--- src/rtl/rr_mux8_arbiter.sv ---
// rr_mux8_arbiter: round-robin arbiter for eight sources sharing one N-bit 8:1 mux.
// The winner is steered through the mux into a registered valid/ready output stage.
// A one-hot grant pulses back to the winning source on the edge that consumes its beat.
module rr_mux8_arbiter #(
  parameter int N = 4
) (
  input  logic         clk,
  input  logic         rst_n,
  input  logic [7:0]   req,
  input  logic [N-1:0] d0,
  input  logic [N-1:0] d1,
  input  logic [N-1:0] d2,
  input  logic [N-1:0] d3,
  input  logic [N-1:0] d4,
  input  logic [N-1:0] d5,
  input  logic [N-1:0] d6,
  input  logic [N-1:0] d7,
  output logic [7:0]   gnt,
  output logic [2:0]   sel,
  output logic         out_valid,
  input  logic         out_ready,
  output logic [N-1:0] out_data,
  output logic [2:0]   out_src
);

  logic [2:0]   ptr;
  logic [2:0]   win;
  logic [N-1:0] mux_d;
  logic         load;

  // Round-robin search starting at ptr; falls back to ptr when nothing requests.
  always_comb begin
    logic       found;
    logic [2:0] idx;
    win   = ptr;
    found = 1'b0;
    idx   = '0;
    for (int unsigned i = 0; i < 8; i++) begin
      idx = ptr + 3'(i);
      if (!found && req[idx]) begin
        win   = idx;
        found = 1'b1;
      end
    end
  end

  // Shared 8:1 data mux steered by the arbitration result.
  always_comb begin
    mux_d = '0;
    case (win)
      3'd0: mux_d = d0;
      3'd1: mux_d = d1;
      3'd2: mux_d = d2;
      3'd3: mux_d = d3;
      3'd4: mux_d = d4;
      3'd5: mux_d = d5;
      3'd6: mux_d = d6;
      3'd7: mux_d = d7;
      default: mux_d = '0;
    endcase
  end

  // Load when someone requests and the output register is free or being drained;
  // grant is held off while reset is asserted.
  always_comb begin
    load = (|req) && (!out_valid || out_ready);
    sel  = win;
    gnt  = '0;
    if (load && rst_n)
      gnt = 8'b1 << win;
  end

  // Output register and priority pointer; out_valid encodes EMPTY/FULL.
  always_ff @(posedge clk or negedge rst_n) begin
    if (!rst_n) begin
      out_valid <= 1'b0;
      out_data  <= '0;
      out_src   <= '0;
      ptr       <= '0;
    end else if (load) begin
      out_valid <= 1'b1;
      out_data  <= mux_d;
      out_src   <= win;
      ptr       <= win + 3'd1;
    end else if (out_ready) begin
      out_valid <= 1'b0;
    end
  end

endmodule

--- config.mk ---
export PLATFORM = ihp-sg13g2
export DESIGN_NAME = rr_mux8_arbiter
export DESIGN_NICKNAME = d
export VERILOG_FILES = /design/src/rtl/rr_mux8_arbiter.sv
export SDC_FILE = /design/constraint.sdc
export NUM_CORES = 1
export LEC_CHECK = 0
export ABC_AREA = 1
export ABC_CLOCK_PERIOD_IN_PS = 3900
export BUFFER_PORTS_ARGS = -buffer_cell sg13g2_buf_2
export CAP_MARGIN = 40
export CORE_UTILIZATION = 57
export DETAILED_ROUTE_END_ITERATION = 16
export PLACE_DENSITY = 0.95
export SLEW_MARGIN = 20
export SYNTH_ARGS = -nofsm -noshare
export SYNTH_HDL_FRONTEND = slang
export SYNTH_SLANG_ARGS = --single-unit
--- constraint.sdc ---
create_clock -name clk -period 3.9 [get_ports clk]
set_input_delay 0.195 -clock clk [delete_from_list [all_inputs] [get_ports clk]]
set_output_delay 0.195 -clock clk [all_outputs]
set_load 0.01 [all_outputs]
# Word-level counts from Yosys, hierarchy flattened
# Cells that the tools add are included.
# Widths: inputs -> output; s select.
# totals
register_bits	11
out_inout_bits	19
elab_cells	83
# op_classes
addsub	8
order_cmp	8
n_eq_ne	7
shift	1
mux	34
n_reduce_logical	21
# op_table
op	n
$lt 3x4->1 const B	8
$pmux 4 s8	1
$bmux 1 s3	8
$mux 3	7
$mux 1	17
$add 3x3->3 const B	4
$eq 3x3->1 const B	4
$logic_and 1x1->1	9
$logic_not 1->1	8
$mux 8	1
$reduce_or 8->1	1
$shl 1x3->8 const A	1
$add 3x1->3 const B	2
$add 3x2->3 const B	2
$eq 3x2->1 const B	2
$eq 3x1->1 const B	1
$logic_not 3->1	1
$reduce_bool 2->1	1
$logic_or 1x1->1	1

# Longest topological paths before layout
# Gate-level depths: netlist of the first run.
# depth
ltp_word	26
ltp_mapped	23
ltp_nobuf	23

# Worst setup path after synthesis of the first run
# Ideal clock, no wire load.
# synth_timing
path_kind	register to register
start	reg ptr[0]
end	reg out_data[3]
t_arrival_ps	1833
path_slack_ps	1947
path_stages_with_launch	20
period_less_slack_ps	1953
cell_sequence	dfrbpq_1 -> buf_8 -> xor2_1 -> nand2_1 -> nand2_1 -> nor2_1 -> nor2_2 -> inv_2 -> nor2b_2 -> nand2_2 -> nor2b_2 -> nand2_2 -> nand2_2 -> xnor2_1 -> nand3_1 -> nor3_1 -> nor2_1 -> nand2_1 -> nor3_1 -> nor2b_1
# synth_via
elab_chain_cells	26
elab_cells_between_ends	60
cone_classes	7 x add/sub; 7 x eq/ne; 31 x mux; 15 x reduce/logical
# synth_lines
item	line_no	text
start, declared	26	logic [2:0] ptr;
start signal, assigned	84	ptr <= win + 3'd1;
parallel branches: the longest is 23 deep, another holds $add 3x1->3	n/a	
$mux 3 *	40	if (!found && req[idx]) begin
via sel[0]	19	output logic [2:0] sel,
$eq 3x3->1, or another cell as far along	50	case (win)
$pmux 4 s8 *	50	
end signal, assigned	82	out_data <= mux_d;
end, declared	22	output logic [N-1:0] out_data,
# Mark *: on every way through the listed nets, which the timed path passes. The select of a mux whose other input is x is not followed.
# A chain may end at the register's enable or synchronous reset.

# Worst setup path after layout of the first run
# layout_timing
start	reg ptr[0]
end	out gnt[0]
# layout_via
elab_chain_cells	26
elab_cells_between_ends	53
cone_classes	7 x add/sub; 1 x shift; 31 x mux; 14 x reduce/logical
# layout_lines
item	line_no	text
parallel branches: the longest is 23 deep, another holds $add 3x1->3	n/a	
$mux 3 *	40	
$shl 1x3->8 *	70	gnt = 8'b1 << win;
$mux 8 *	69	if (load && rst_n)
end, declared	18	output logic [7:0] gnt,
# Every way passes the cells marked *. The select of a mux whose other input is x is not followed.

==> out/metrics.yaml, run 1 <==
floorplanning:
  placement_rows: 18
  overall_die_width_um: 105
  core_area_mm2: 0.00474
  taps: 0
  pin_count: 62
  die_y_um: 105
  fp.dieArea_mm2: 0.0111
  effective_utilization_at_floorplan_pct: 59.3
place:
  port-buffer-count: 61
  dp_hpwl_mm: 6.19
  gp_routability_congestion: 0.593
final_layout:
  final_layout_size_suffix_gt1_share_pct: 22.9
  fill_cells: 240
  layout-area-overhead-vs-synth_pct: 21.1
  num_antenna_cells: 0
  final_net_count: 389
job:
  count_of_max_cap_constraint_violations: 0
synthesis:
  synthesized_area_divided_by_synthesized_cell_count_um2: 10.2
  synth.top_cells.by_count: "sg13g2_nand2_1, sg13g2_nand3_1, sg13g2_nor2_1, sg13g2_inv_1"
  mappedNetlistArea_mm2: 0.00281
  synthesis.instances: 275
  synth_top_cells_by_area: "sg13g2_dfrbpq_1, sg13g2_nand2_1, sg13g2_nand3_1, sg13g2_nor2_1, sg13g2_nand4_1"
  synthMostInstantiatedCell: "sg13g2_nand2_1"
  postSynth.topFlopCell: "sg13g2_dfrbpq_1"
  synthDistinctLibCells: 30
  ys.warnings.count: 1
  sequential_to_total_area_share_from_yosys_stat_pct: 19.2
  synthDominantAreaCellType: "sg13g2_dfrbpq_1"
  yosys_register_bits: 11
  syn-num-nets: 318
  post-synth-top-area-fraction_pct: 19.2
global_routing:
  antenna_violations_before_repair: 0
  grt_start_max_net_pins: 9
  first_global_vias: 1957
  global_route_wire_length_before_repair_mm: 11.4
  globalRoute.totalOverflow: 0
  groute.usage.overall_pct: 9.03
sta:
  setup_repair_after_global_routing_missed_its_margin: "no"
  tightestPinTransition_ns: 0.390
  total_neg_setup_slack_ns: 0
  timing.fmax_mhz: 345
  worst_clock_skew_ns: 0.00137
  final.min_clock_period_ns: 2.90
  drv_fanout: 0
  setup_violations: 0
  min_period_over_period_pct: 74.4
  slew_viol_final: 0
  slew_headroom_pct: 84.5
  hold_viol_final: 0
critical_path:
  timing.critical_path.required_ns: 3.70
  critical_path.top_delay_family: "simple AND/OR/NAND/NOR gates"
  cp.buffers_inverters: 7
  worstPathArrival_ns: 2.71
  worst_path_most_repeated_cell: "sg13g2_buf_1"
  cell_chain_of_the_critical_path: "buf_1, buf_1, inv_2, buf_1, nand2_1, nand3_1, nand3_1, nand2_1, nor3_2, nand2_2, nor2b_2, nand2_2, nor2_1, nand2b_1, buf_1, buf_1, nand2_1, nor2_1, buf_2"
  critical_path_peak_fanout: 8
  setup.worst_path.class: "reg -> out"
  worst_path_max_delay_cell: "sg13g2_dfrbpq_1"
  endpoint_kind: "output port"
  worstSetupStartpointType: "flop"
  cpPeakStageDelay_ns: 0.24
route:
  drc_errors: 0
  finalWirelength_mm: 7.23
  number_of_vias_per_cell_after_detailed_routing: 5.92
  violation_count_after_the_first_detailed_route_iteration: 148
  drt_pass1_iterations: 4
  route.antenna.remaining_nets: 0
  drt-wirelength-per-cell_um: 21.0
  routed-via-count: 2041
clocking:
  cts_root_buffer: "sg13g2_buf_4"
  cts_htree_levels: 1
  numClockSinks: 11
  cts.path.max_buffers: 2
  post_cts_hold_buffer_count: 0
  clkLatencyLatePin_ns: 0.17
  cts-resized-gates: 0
  post_cts.repair.setup_buffers: 0
  tritoncts: "built"
  cts.reportedPaths.clkPinSlew_ns: 0.04
  number_of_buffers_inserted_during_clock_tree_synthesis: 3
min_path:
  hold_path.class: "in -> async"
run_status:
  outcome: "finished, final reports clean"
[sequential cells by signal, indices dropped and copies added, names as in the netlist]
register   cells
out_data       4
out_src        3
out_valid      1
ptr            3
[cell type report]
cell class | instances | area, um2 | area share, %
inverters | 23 | 129 | 3.79
flip-flops and latches | 11 | 539 | 15.9
clock inverters | 1 | 5.44 | 0.160
clock buffers | 3 | 43.5 | 1.28
repair buffers | 75 | 655 | 19.3
multi-input cells | 232 | 2030 | 59.6
[worst register-to-register path: stages (launching register included)]
cell and delay [ns]:
sg13g2_dfrbpq_1 0.24, sg13g2_buf_1 0.17, sg13g2_buf_1 0.18, sg13g2_inv_2 0.07
sg13g2_buf_1 0.13, sg13g2_nand2_1 0.07, sg13g2_nand3_1 0.10, sg13g2_nand3_1 0.10
sg13g2_nand2_1 0.11, sg13g2_nor3_2 0.20, sg13g2_nand2_2 0.09, sg13g2_nor2_1 0.12
sg13g2_a21oi_1 0.10, sg13g2_nand2_1 0.06, sg13g2_nand2_1 0.11, sg13g2_nand2_2 0.07
sg13g2_buf_1 0.18, sg13g2_buf_1 0.19, sg13g2_nand4_1 0.13, sg13g2_nand3_1 0.08
sg13g2_nor2_1 0.05, sg13g2_a21oi_1 0.08
[per-layer routing]
metal   vias to the layer above  wire length, um  GRT usage [%]  share of wire [%]
Metal3                       75             3250           14.1                 45
Metal2                      916             3690           23.1                 51
Metal4                        0              283         0.0447                3.9
Metal5                        -                0              0                  0
Metal1                     1050                -              -                  -
[worst paths after layout]
path / start / to / slack (ns) / cells past startpoint
max in group asynchronous: rst_n / ptr[1] / 3.37 / 2
worst max-delay path: ptr[0] / gnt[0] / 1.0 / 19
worst max register to register: ptr[0] / out_data[1] / 1.14 / 21
worst min-delay path: rst_n / out_data[0] / 0.24 / 1
worst min register to register: out_src[0] / out_src[0] / 0.30 / 2
min in group clk: out_ready / out_valid / 0.26 / 3
[cell usage in the layout, fill, tap and decap left out, types with 3 or more instances in the layout]
cell	Yosys	layout
sg13g2_nand2_1	74	74
sg13g2_buf_2	4	61
sg13g2_nand3_1	42	42
sg13g2_nor2_1	38	38
sg13g2_inv_1	21	22
sg13g2_buf_1	2	14
sg13g2_a21oi_1	11	11
sg13g2_nand4_1	11	11
sg13g2_dfrbpq_1	11	11
sg13g2_nor2b_1	9	9
sg13g2_nor3_1	8	8
sg13g2_xnor2_1	5	5
sg13g2_nand2_2	5	5
sg13g2_o21ai_1	5	5
sg13g2_nand2b_1	4	4
sg13g2_nor2_2	3	3
sg13g2_buf_4	1	3
[metrics by stage]
stage | area (um2) | std cells | utilization, % | worst slack (ns) | hold WS [ns]
2_1_floorplan | 2810 | 275 | - | 1.95 | 0.292
3_3_place_gp | 3350 | 341 | 70.7 | 1.29 | 0.281
3_5_place_dp | 3350 | 341 | 70.7 | 1.21 | 0.286
4_1_cts | 3400 | 345 | 71.8 | 1.05 | 0.231
5_1_grt | 3400 | 345 | 71.8 | 0.716 | 0.231
6_report | 3400 | 345 | 71.8 | 0.998 | 0.237
[cell families after synthesis]
family	share of synthesized area [%]
AOI/OAI and AO/OA	7.50
buffers and inverters	8.60
DFF	19.2
xor gates and xnor gates	3.10
and+or+nand+nor	61.0
muxes	0.646
Power of run 1 is left out: the tool's default activity adds up to more than one toggle a clock period on the data nets, which glitch-free logic cannot reach.
==> inputs of run 2 (changes only) <==
Settings changed: ABC_CLOCK_PERIOD_IN_PS 3900 to 2600, CORE_UTILIZATION 57 to 48, PLACE_DENSITY 0.95 to 0.89.
Clock period 3.9 ns to 2.6 ns, I/O delays scaled along.
==> out/metrics.yaml, run 2 (synthesis results as in run 1) <==
critical_path:
  endpoint_kind: "output port"
  worstSetupStartpointType: "flop"
  timing.critical_path.required_ns: 2.47
  critical_path_peak_fanout: 6
  worst_path_most_repeated_cell: "sg13g2_nand2_1"
  cell_chain_of_the_critical_path: "buf_4, inv_2, buf_1, nand2_1, nand2_1, nand2_1, nand2_1, nand2_1, nand2_2, nor3_2, nand2_2, nor2b_2, nand2_2, nand2_2, xnor2_1, a21oi_2, nand2_1, nor2_1, buf_2"
  worstPathArrival_ns: 2.30
  worst_path_max_delay_cell: "sg13g2_dfrbpq_1"
  setup.worst_path.class: "reg -> out"
  cpPeakStageDelay_ns: 0.24
floorplanning:
  pin_count: 62
  fp.dieArea_mm2: 0.0124
  effective_utilization_at_floorplan_pct: 51.5
  core_area_mm2: 0.00545
  placement_rows: 19
  taps: 0
  die_y_um: 111
  overall_die_width_um: 111
final_layout:
  fill_cells: 311
  final_layout_size_suffix_gt1_share_pct: 24.0
  largest_register_ffs: 4
  regMostFlops: "out_data"
  final_net_count: 403
  num_antenna_cells: 0
  largest_registers: "out_data (4), out_src (3), ptr (3)"
  finish.utilization_pct: 64.8
  layout-area-overhead-vs-synth_pct: 25.7
  final_common_cell: "sg13g2_nand2_1"
  layout_common_cells: "sg13g2_nand2_1, sg13g2_buf_2, sg13g2_nand3_1"
sta:
  total_neg_setup_slack_ns: 0
  hold_viol_final: 0
  min_period_over_period_pct: 93.4
  drv_fanout: 0
  worst_clock_skew_ns: 0.00435
  timing.fmax_mhz: 412
  tightestPinTransition_ns: 0.282
  setup_violations: 0
  slew_viol_final: 0
  final.min_clock_period_ns: 2.43
  slew_headroom_pct: 88.7
  setup_repair_after_global_routing_missed_its_margin: "yes"
route:
  number_of_vias_per_cell_after_detailed_routing: 5.78
  metal4WireLength_um: 414
  wl_metal3_mm: 3.49
  drt-wirelength-per-cell_um: 20.9
  sum_of_routed_wire_segments_on_metal2_mm: 3.58
  violation_count_after_the_first_detailed_route_iteration: 180
  drt_pass1_iterations: 4
  finalWirelength_mm: 7.50
  route.antenna.remaining_nets: 0
  drc_errors: 0
  routed-via-count: 2074
global_routing:
  antenna_violations_before_repair: 0
  global_route_wire_length_before_repair_mm: 11.6
  groute.usage.overall_pct: 8.01
  first_global_vias: 1917
  globalRoute.totalOverflow: 0
  grt_start_max_net_pins: 9
clocking:
  cts_root_buffer: "sg13g2_buf_4"
  cts.reportedPaths.clkPinSlew_ns: 0.05
  cts.path.max_buffers: 2
  numClockSinks: 11
  cts_htree_levels: 1
  post_cts_hold_buffer_count: 0
  number_of_buffers_inserted_during_clock_tree_synthesis: 3
  clkLatencyLatePin_ns: 0.17
  tritoncts: "built"
place:
  port-buffer-count: 61
  dp_hpwl_mm: 6.19
  gp_routability_congestion: 0.611
run_status:
  outcome: "finished, final reports clean"
min_path:
  hold_path.class: "in -> async"
job:
  count_of_max_cap_constraint_violations: 0
==> run 2: critical path, delay by kind of cell, from the launching register on <==
family / cells / cell delay (ns)
simple gates: 13 / 1.13
xor+xnor: 1 / 0.18
buf+inv: 4 / 0.43
flops: 1 / 0.24
compound gates: 1 / 0.17
==> run 2: metrics by stage <==
| stage | hold WS [ns] | worst slack (ns) | instances | area [um2] |
|---|---|---|---|---|
| 6_report | 0.156 | 0.172 | 359 | 3530 |
| 3_5_place_dp | 0.283 | 0.302 | 343 | 3360 |
| 3_3_place_gp | 0.280 | 0.347 | 343 | 3360 |
| 5_1_grt | 0.156 | -0.0576 | 359 | 3530 |
| 4_1_cts | 0.156 | 0.103 | 347 | 3410 |
| 2_1_floorplan | 0.227 | 0.647 | 275 | 2810 |
==> run 2: area by class of cell <==
type                    instances  area, um2  share of cell area (%)
multi-input cells             232       2040                    57.9
repair buffers                 89        767                    21.8
flip-flops and latches         11        539                    15.3
inverters                      23        129                    3.65
clock buffers                   3       43.5                    1.23
clock inverters                 1       5.44                   0.154
==> run 2: what timing repair did <==
action,CTS,global route
resized for setup,0,8
setup buffers,0,12
setup endpoints to repair,0,10
==> run 2: per-layer routing <==
metal   up-vias  global-route usage [%]  share of wire (%)
Metal3       97                    13.3                 47
Metal4        2                       0                5.5
Metal2      898                    19.4                 48
Metal1     1077                       -                  -
Metal5        -                       0               0.11
==> run 2: path summary, 6_finish.rpt <==
check	start	slack [ns]	to	depth (start not counted)
min in group clk	out_ready	0.20	out_valid	3
worst min-delay path	rst_n	0.16	ptr[0]	1
worst min register to register	out_src[0]	0.30	out_src[0]	2
worst max register to register	ptr[0]	0.25	out_data[0]	20
max in group asynchronous	rst_n	2.16	ptr[2]	2
worst max-delay path	ptr[0]	0.17	gnt[7]	19
Power of run 2 is left out for the same reason.
==> inputs of run 3 (changes only) <==
Settings changed: REMOVE_ABC_BUFFERS from default to 1.
==> out/metrics.yaml, run 3 (synthesis results as in run 1) <==
sta:
  worst_clock_skew_ns: 0.0125
  timing.fmax_mhz: 415
  min_period_over_period_pct: 92.8
  hold_viol_final: 0
  tightestPinTransition_ns: 0.322
  setup_violations: 0
  slew_viol_final: 0
  final.min_clock_period_ns: 2.41
  drv_fanout: 0
  slew_headroom_pct: 87.2
floorplanning:
  placement_rows: 19
  overall_die_width_um: 111
  core_area_mm2: 0.00545
  pin_count: 62
  taps: 0
  fp.dieArea_mm2: 0.0124
  die_y_um: 111
  effective_utilization_at_floorplan_pct: 51.5
critical_path:
  worstSetupStartpointType: "flop"
  critical_path_peak_fanout: 8
  setup.worst_path.class: "reg -> out"
  timing.critical_path.required_ns: 2.47
  worstPathArrival_ns: 2.28
  rrSetupSlack_ns: 0.23
  endpoint_kind: "output port"
route:
  finalWirelength_mm: 7.82
  drt-wirelength-per-cell_um: 21.5
  drt_pass1_iterations: 4
  number_of_vias_per_cell_after_detailed_routing: 5.84
  drc_errors: 0
  route.antenna.remaining_nets: 0
  violation_count_after_the_first_detailed_route_iteration: 145
  routed-via-count: 2125
global_routing:
  antenna_violations_before_repair: 0
  groute.usage.overall_pct: 8.49
  global_route_wire_length_before_repair_mm: 12.0
  grt_start_max_net_pins: 9
  globalRoute.totalOverflow: 0
  first_global_vias: 1996
final_layout:
  largest_registers: "out_data (4), out_src (3), ptr (3)"
  largest_register_ffs: 4
  final_layout_size_suffix_gt1_share_pct: 24.7
  num_antenna_cells: 0
  regMostFlops: "out_data"
  final_common_cell: "sg13g2_nand2_1"
  instances_no_fill: 364
  layout_common_cells: "sg13g2_nand2_1, sg13g2_buf_2, sg13g2_nand3_1"
  layout-area-overhead-vs-synth_pct: 27.0
  final_net_count: 408
  finish.utilization_pct: 65.4
place:
  dp_hpwl_mm: 6.37
  gp_routability_congestion: 0.601
  port-buffer-count: 61
  dp.cells: 345
clocking:
  numClockSinks: 11
  cts_root_buffer: "sg13g2_buf_4"
  cts_htree_levels: 1
  number_of_buffers_inserted_during_clock_tree_synthesis: 3
  post_cts_hold_buffer_count: 0
  cts.path.max_buffers: 2
  cts.reportedPaths.clkPinSlew_ns: 0.06
  clkLatencyLatePin_ns: 0.18
  tritoncts: "built"
run_status:
  outcome: "finished, final reports clean"
job:
  count_of_max_cap_constraint_violations: 0
min_path:
  hold_path.class: "in -> async"
==> run 3: cell types whose count changed in the layout (fill, tap and decap cells not counted), sizes merged <==
cell	change
buf	+5
==> run 3: layer usage <==
| metal | wire length [um] | up-vias | share of wire, % | GRT usage, % |
|---|---|---|---|---|
| Metal5 | 0 | - | 0 | 0 |
| Metal4 | 348 | 0 | 4.4 | 0.0387 |
| Metal1 | - | 1092 | - | - |
| Metal3 | 3700 | 79 | 47 | 14.1 |
| Metal2 | 3770 | 954 | 48 | 20.6 |
==> run 3: worst max-delay path, stage by stage, from the launching register on <==
cell and delay (ns):
sg13g2_dfrbpq_2 0.23, sg13g2_buf_2 0.13, sg13g2_inv_2 0.04, sg13g2_buf_1 0.14
sg13g2_nand2_1 0.08, sg13g2_nand3_1 0.13, sg13g2_nand2_1 0.09, sg13g2_nand2_1 0.08
sg13g2_nand2_1 0.04, sg13g2_nor2b_2 0.15, sg13g2_nand2_2 0.08, sg13g2_nor2_1 0.13
sg13g2_nor2_1 0.06, sg13g2_nand2_1 0.05, sg13g2_nand2_1 0.06, sg13g2_nand2_2 0.06
sg13g2_nand2_2 0.12, sg13g2_nor2_2 0.15, sg13g2_nand2_1 0.11, sg13g2_nor2_1 0.07
sg13g2_buf_2 0.11
==> run 3: cell type report <==
class	count	area (um2)
multi-input cells	232	2040
repair buffers	94	804
inverters	23	129
fillers	327	1880
flip-flops and latches	11	543
clock buffers	3	43.5
clock inverters	1	5.44
==> run 3: metrics by stage <==
stage	hold WS, ns	setup WS, ns	instance area (um2)	TNS [ns]
4_1_cts	0.157	0.105	3430	0
5_1_grt	0.154	-0.00389	3560	-0.00389
6_report	0.160	0.188	3560	0
3_5_place_dp	0.303	0.232	3380	0
3_3_place_gp	0.283	0.320	3380	0
2_1_floorplan	0.227	0.442	2690	0
==> run 3: final timing paths <==
| path | cells past startpoint | end | from |
|---|---|---|---|
| worst max-delay path | 20 | gnt[0] | ptr[0] |
| worst min-delay path | 1 | out_data[1] | rst_n |
| worst max register to register | 20 | out_data[0] | ptr[0] |
| worst min register to register | 2 | out_src[0] | out_src[0] |
| max in group asynchronous | 2 | out_data[3] | rst_n |
| min in group clk | 3 | out_valid | out_ready |
==> run 3: timing repair <==
action	4_1_cts	5_1_grt
setup buffers	0	15
resized for setup	0	9
endpoints found under the setup margin	0	12
Power of run 3 is left out for the same reason.
